$ cat src/rtl/divu_sequencer.sv
// rtl/divu_sequencer.sv - DIVU controller: latches operands, sequences the divider, captures HI/LO.
// Optional DIVU_ZERO_BYPASS_EN: a zero divisor skips the divider and yields hi=dividend, lo=all ones.
module divu_sequencer #(
  parameter int         ITER    = 32,
  parameter logic [5:0] OP_DIVU = 6'b011011,
  parameter logic [5:0] OP_OUT  = 6'b111111,
  parameter logic [5:0] OP_NOP  = 6'b000000
) (
  input  logic        clk,
  input  logic        reset,
  input  logic        start,
  input  logic [31:0] op_a,
  input  logic [31:0] op_b,
  input  logic        flush,
  input  logic [1:0]  hilo_we,
  input  logic [31:0] hilo_wdata,
  output logic [31:0] div_dataA,
  output logic [31:0] div_dataB,
  output logic        div_load,
  output logic [5:0]  div_signal,
  input  logic [63:0] div_result,
  output logic        busy,
  output logic        done,
  output logic [31:0] hi,
  output logic [31:0] lo
);

  localparam int CW = (ITER > 1) ? $clog2(ITER) : 1;

  typedef enum logic [2:0] {IDLE, LOAD, RUN, OUTP, CAPT} state_t;

  state_t        state_q, state_d;
  logic [CW-1:0] count_q, count_d;
  logic [31:0]   data_a_q, data_a_d;
  logic [31:0]   data_b_q, data_b_d;
  logic          div_load_q, div_load_d;
  logic [5:0]    div_signal_q, div_signal_d;
  logic          done_q, done_d;
  logic [31:0]   hi_q, hi_d;
  logic [31:0]   lo_q, lo_d;

  always_comb begin
    state_d      = state_q;
    count_d      = count_q;
    data_a_d     = data_a_q;
    data_b_d     = data_b_q;
    div_load_d   = 1'b0;
    div_signal_d = OP_NOP;
    done_d       = 1'b0;
    hi_d         = hi_q;
    lo_d         = lo_q;

    case (state_q)
      IDLE: begin
        count_d = '0;
        if (hilo_we[1]) hi_d = hilo_wdata;
        if (hilo_we[0]) lo_d = hilo_wdata;
        if (start && !flush) begin
          data_a_d   = op_a;
          data_b_d   = op_b;
          div_load_d = 1'b1;
          state_d    = LOAD;
        end
      end
      LOAD: begin
        count_d      = '0;
        state_d      = RUN;
        div_signal_d = OP_DIVU;
`ifdef DIVU_ZERO_BYPASS_EN
        if (data_b_q == 32'd0) begin
          state_d      = CAPT;
          div_signal_d = OP_NOP;
        end
`endif
      end
      RUN: begin
        // div_signal is registered, so the opcode for the next cycle is chosen here.
        if (count_q == CW'(ITER - 1)) begin
          count_d      = '0;
          state_d      = OUTP;
          div_signal_d = OP_OUT;
        end else begin
          count_d      = count_q + CW'(1);
          div_signal_d = OP_DIVU;
        end
      end
      OUTP: state_d = CAPT;
      CAPT: begin
        state_d = IDLE;
        done_d  = 1'b1;
        hi_d    = div_result[63:32];
        lo_d    = div_result[31:0];
`ifdef DIVU_ZERO_BYPASS_EN
        if (data_b_q == 32'd0) begin
          hi_d = data_a_q;
          lo_d = 32'hFFFF_FFFF;
        end
`endif
      end
      default: state_d = IDLE;
    endcase

    // Flush wins over everything in flight, including the final capture.
    if (flush && (state_q != IDLE)) begin
      state_d      = IDLE;
      count_d      = '0;
      div_load_d   = 1'b0;
      div_signal_d = OP_NOP;
      done_d       = 1'b0;
      hi_d         = hi_q;
      lo_d         = lo_q;
    end
  end

  always_ff @(posedge clk or negedge reset) begin
    if (!reset) begin
      state_q      <= IDLE;
      count_q      <= '0;
      data_a_q     <= '0;
      data_b_q     <= '0;
      div_load_q   <= 1'b0;
      div_signal_q <= OP_NOP;
      done_q       <= 1'b0;
      hi_q         <= '0;
      lo_q         <= '0;
    end else begin
      state_q      <= state_d;
      count_q      <= count_d;
      data_a_q     <= data_a_d;
      data_b_q     <= data_b_d;
      div_load_q   <= div_load_d;
      div_signal_q <= div_signal_d;
      done_q       <= done_d;
      hi_q         <= hi_d;
      lo_q         <= lo_d;
    end
  end

  assign busy       = (state_q != IDLE);
  assign div_dataA  = data_a_q;
  assign div_dataB  = data_b_q;
  assign div_load   = div_load_q;
  assign div_signal = div_signal_q;
  assign done       = done_q;
  assign hi         = hi_q;
  assign lo         = lo_q;

endmodule

$ cat config.mk
export PLATFORM = ihp-sg13g2
export DESIGN_NAME = divu_sequencer
export DESIGN_NICKNAME = d
export VERILOG_FILES = /design/src/rtl/divu_sequencer.sv
export SDC_FILE = /design/constraint.sdc
export NUM_CORES = 1
export LEC_CHECK = 0
export ABC_AREA = 1
export BUFFER_PORTS_ARGS = -buffer_cell sg13g2_buf_2
export CAP_MARGIN = 5
export CORE_ASPECT_RATIO = 1.75
export CORE_MARGIN = 18
export CORE_UTILIZATION = 40
export CTS_CLUSTER_DIAMETER = 60
export DETAILED_ROUTE_END_ITERATION = 10
export PLACE_DENSITY_LB_ADDON = 0.08
export SLEW_MARGIN = 20
export SYNTH_ARGS = -nofsm -noshare
export SYNTH_HDL_FRONTEND = slang
export SYNTH_SLANG_ARGS = --single-unit
$ cat constraint.sdc
create_clock -name clk -period 0.86 [get_ports clk]
set_input_delay 0 -clock clk [delete_from_list [all_inputs] [get_ports clk]]
set_output_delay 0 -clock clk [all_outputs]
set_load 0.05 [all_outputs]
After elaboration in Yosys (flattened, before gate mapping)
Index checks and enable logic that the tools add are counted.
{ "op_classes": {"addsub": 1, "reduce_logical": 12, "bitwise": 1, "mux": 19, "eq_ne": 9} }
{ "op_table": {"columns": ["operator", "n"], "rows": [
  ["$pmux W32 S2", 2],
  ["$mux W32", 2],
  ["$mux W6", 2],
  ["$pmux W3 S4", 1],
  ["$pmux W6 S2", 1],
  ["$mux W5", 2],
  ["$pmux W5 S2", 1],
  ["$mux W3", 3],
  ["$eq A3 B2 Y1 const B", 2],
  ["$ne A3 B3 Y1 const B", 2],
  ["$reduce_and A3 Y1", 2],
  ["$reduce_bool A3 Y1", 2],
  ["$add A5 B1 Y5 const B", 1],
  ["$eq A5 B5 Y1 const B", 1],
  ["$mux W1", 5],
  ["$ne A2 B2 Y1 const B", 2],
  ["$reduce_and A2 Y1", 2],
  ["$eq A3 B1 Y1 const B", 1],
  ["$eq A3 B3 Y1 const B", 1],
  ["$logic_not A3 Y1", 1],
  ["$logic_and A1 B1 Y1", 2],
  ["$reduce_bool A2 Y1", 1],
  ["$reduce_or A2 Y1", 1],
  ["$logic_not A1 Y1", 1],
  ["$not A1 Y1", 1]
]} }
{ "word_totals": {"output_inout_bits": 137, "wordCells": 51, "ff_bits": 144, "inputBits": 166} }

Longest topological paths before layout
{ "logic_depth": {"ltp_word": 5, "depth_mapped": 9, "mapped_depth_nobuf": 6} }

Least setup slack after synthesis
OpenSTA, ideal clock, no wires.
{ "synth_timing": {"path_kind": "register to register", "start": "register state_q[2]", "end": "register data_a_q[0] (netlist: div_dataA[0])", "path_buffers": 3, "period_less_slack_ns": 1.051, "path_slack_ns": -0.191, "path_stages_with_launch": 9, "required_ns": 0.733, "setup_ns": 0.127, "t_arrival_ns": 0.924, "path_cell_list": "dfrbpq_1 > buf_4 > nor2_2 > nand2_2 > inv_1 > nand2_2 > buf_4 > buf_4 > o21ai_1"} }
{ "synth_between": {"elab_chain_len": 2} }
{ "synth_lines": {"columns": ["item", "line_no", "text"], "rows": [
  ["start, declared", "32", "state_t state_q, state_d;"],
  ["start signal, assigned", "127", "state_q <= state_d;"],
  ["$logic_not A3 Y1", "53", "case (state_q)"],
  ["$reduce_and A2 Y1 (no line)", null, null],
  ["end signal, assigned", "129", "data_a_q <= data_a_d;"],
  ["end, declared", "34", "logic [31:0] data_a_q, data_a_d;"]
]} }
No other way between the ends.
A chain may end at the register's enable or synchronous reset.

Worst setup path in the final report
{ "layout_timing": {"start": "register state_q[0]", "end": "register data_b_q[14] (netlist: div_dataB[14])"} }
{ "layout_between": {"elab_chain_len": 2} }
{ "layout_lines": {"columns": ["item", "line_no", "text"], "rows": [
  ["$logic_not A3 Y1", "53", null],
  ["$reduce_and A2 Y1 (no line)", null, null],
  ["end signal, assigned", "130", "data_b_q <= data_b_d;"],
  ["end, declared", "35", "logic [31:0] data_b_q, data_b_d;"]
]} }
No other way between the ends.

==> flow_metrics.tcl <==
set metrics [dict create \
    path_class "reg2reg" \
    synth_cells 801 \
    cts-buffers-inserted 49 \
    route.metal4.wl_um 1410 \
    insertion_delay_ns 0.37 \
    grt_setup_unrepaired "true" \
    grt_max_degree 17 \
    numPortBuffers 302 \
    routedWlPerCell_um 27.9 \
    start_util_pct 40.9 \
    ir_drop_uv 25000 \
    routabilityCongestion 0.624 \
    die_y_um 267 \
    cts_tree "built" \
    p_leak_uw 0.727 \
    switching_share_pct 33.9 \
    antenna_cells 0 \
    p_int_uw 25000 \
    syn_avg_cell_area_um2 15.2 \
    end_kind "flip-flop" \
    hold_violations 0 \
    setup_slack_ns -0.182 \
    yosysWarnings 1 \
    power.density_nw_per_um2 1670 \
    violations "max-fanout violations, negative setup slack" \
    num_vias 7791 \
    grt_pass1_wl_um 58600 \
    final_area_um2 22600 \
    tightest_slew_ns 0.201 \
    drive_above_1_share_pct 43.6 \
    drt_iter0_drc 393 \
    worst_ep_arrival_time_ns 1.28 \
    cp_slowest_cell "dfrbpq_2" \
    dp.cells 1185 \
    drt-pass1-iter-count 4 \
    p_switching_uw 12800 \
    die_x_um 168 \
    pre_cts_slack_ns -0.295 \
    worst_path_largest_cell_delay_ns 0.19 \
    hold_path.class "in2reg" \
    dr_wl_metal3_um 18400 \
    stdcell_count 1439 \
    core.rowCount 60 \
    layout_commonest_cell "buf_2" \
    crit_chain "nor2_2 -> nand2_2 -> inv_2 -> nand2_2 -> buf_8 -> buf_16 -> buf_1 -> buf_8 -> o21ai_1" \
    min_period_ns 1.04 \
    drv_cap 0 \
    wl_um 40100 \
    synth_cell_types 14 \
    clock-sinks 140 \
    power.share.sequential_pct 36.8 \
    drc 0 \
    grt_usage_pct 11.6 \
    start_kind "flip-flop" \
    required_ns 1.10 \
    setup-violations-final 133 \
    tap_cells 0 \
    final_max_slew_viol_count 0 \
    nets 1595 \
    ant_nets 0 \
    syn_to_final_growth_pct 86.2 \
    dp_hpwl_um 27200 \
    drv_fanout 1 \
    critPathMaxFanout 8 \
    die_area_um2 44700 \
    finalPower_uw 37800 \
    fmax_ghz 0.960 \
    ys_ff_latch 140 \
    grt_pass1_vias 8005 \
    clock-root-buffer "buf_8" \
    seq_area_frac_synth_pct 56.4 \
    antenna_found_initial 0 \
    place_area_um2 16000 \
    status "complete, but fails checks" \
    syn_nets 967 \
    metal2_length_um 20300 \
    synthesis.area_um2 12200 \
    grt.overflow.total 0 \
    htreeDepth 5 \
    finClkSkew_ns 0.00519 \
    power_frac_comb_pct 42.0 \
    cts_max_path_buffers 3 \
    core_area_um2 29700 \
    ios 303 \
    clkSlewWorstSetupHoldPaths_ns 0.03 \
    clkPwrFrac_pct 21.2 \
    final_cell_mix "buf_2, nand2_1, dlygate4sd3_1" \
    period_share_pct 121 \
    viasPerCell 5.41 \
    highest_layer "Metal4" \
    relSlewSlack_pct 92.0 \
]
==> area by class of cell <==
class	count	area [um2]
clock inverters	12	65.3
inverters	74	414
flip-flops and latches	140	6860
multi-input cells	529	4750
repair buffers	635	9020
clock buffers	49	1500
fillers	1159	7100
==> timing repair <==
action	CTS	global route
resized for setup	147	144
hold buffers	163	0
hold endpoints to repair	135	0
setup buffers	15	17
endpoints found under the setup margin	136	138
pin swaps	68	54
==> sequential cells by signal, indices dropped and copies added (netlist names) <==
register    count
div_dataA      32
div_dataB      32
hi             32
lo             32
count_q         5
state_q         3
div_signal      2
div_load        1
done            1
==> power by group through the flow <==
stage               logic [uW]  registers (uW)  clock network [uW]
global route             16700           14200                8390
floorplan                 3250           18200                   0
detailed placement       12300           13900                   0
finish                   15900           13900                8010
CTS                      14400           13900                8070
global placement         12100           13900                   0
==> worst paths after layout <==
path / startpoint / to / slack, ns / cells after the start
hold / removal: start / div_dataB[23] / 0.10 / 6
setup reg to reg: state_q[0] / div_dataB[14] / -0.18 / 9
hold reg to reg: div_dataA[11] / div_dataA[11] / 0.28 / 2
min in group asynchronous: reset / div_dataA[13] / 0.27 / 2
max in group asynchronous: reset / div_dataB[19] / 0.24 / 5
setup / recovery: state_q[0] / div_dataB[14] / -0.18 / 9
==> cells in the mapped netlist <==
cell type  number  share of area (%)
nor3_1          7               0.52
buf_8           6                1.2
nand2_2         4               0.36
nor2_2          2               0.18
inv_1          74                3.3
buf_4          15                1.8
nand3_1       134                 10
buf_1          27                1.6
nand2_1       300                 18
buf_2          10               0.75
o21ai_1        67                5.0
dfrbpq_1      140                 56
nor2_1         12               0.72
nor2b_1         3               0.22
==> worst max-delay path, delay by kind of cell, from the launching register on <==
family	cells	cell delay (ns)
flops	1	0.19
simple gates	3	0.24
compound gates	1	0.08
buf+inv	5	0.39
==> per-stage QoR <==
step	hold WS, ns	utilization, %	TNS [ns]
floorplan	0.0970	-	-11.50
global placement	0.174	53.7	-11.12
detailed placement	0.176	53.7	-16.59
CTS	0.0530	72.7	-10.60
global route	0.102	76.1	-22.30
finish	0.103	76.1	-14.19
==> layer usage <==
| metal | track usage (%) | up-vias |
|---|---|---|
| Metal2 | 28.5 | 3649 |
| Metal3 | 18.7 | 219 |
| Metal1 | - | 3923 |
| Metal5 | 0 | - |
| Metal4 | 0.502 | 0 |
==> kinds of logic after synthesis <==
family                 synth area share [%]
DFF                                    56.4
buffers and inverters                  8.63
AOI/OAI and AO/OA                      5.00
and+or+nand+nor                        29.9
Power figures use the tool's default switching activity.
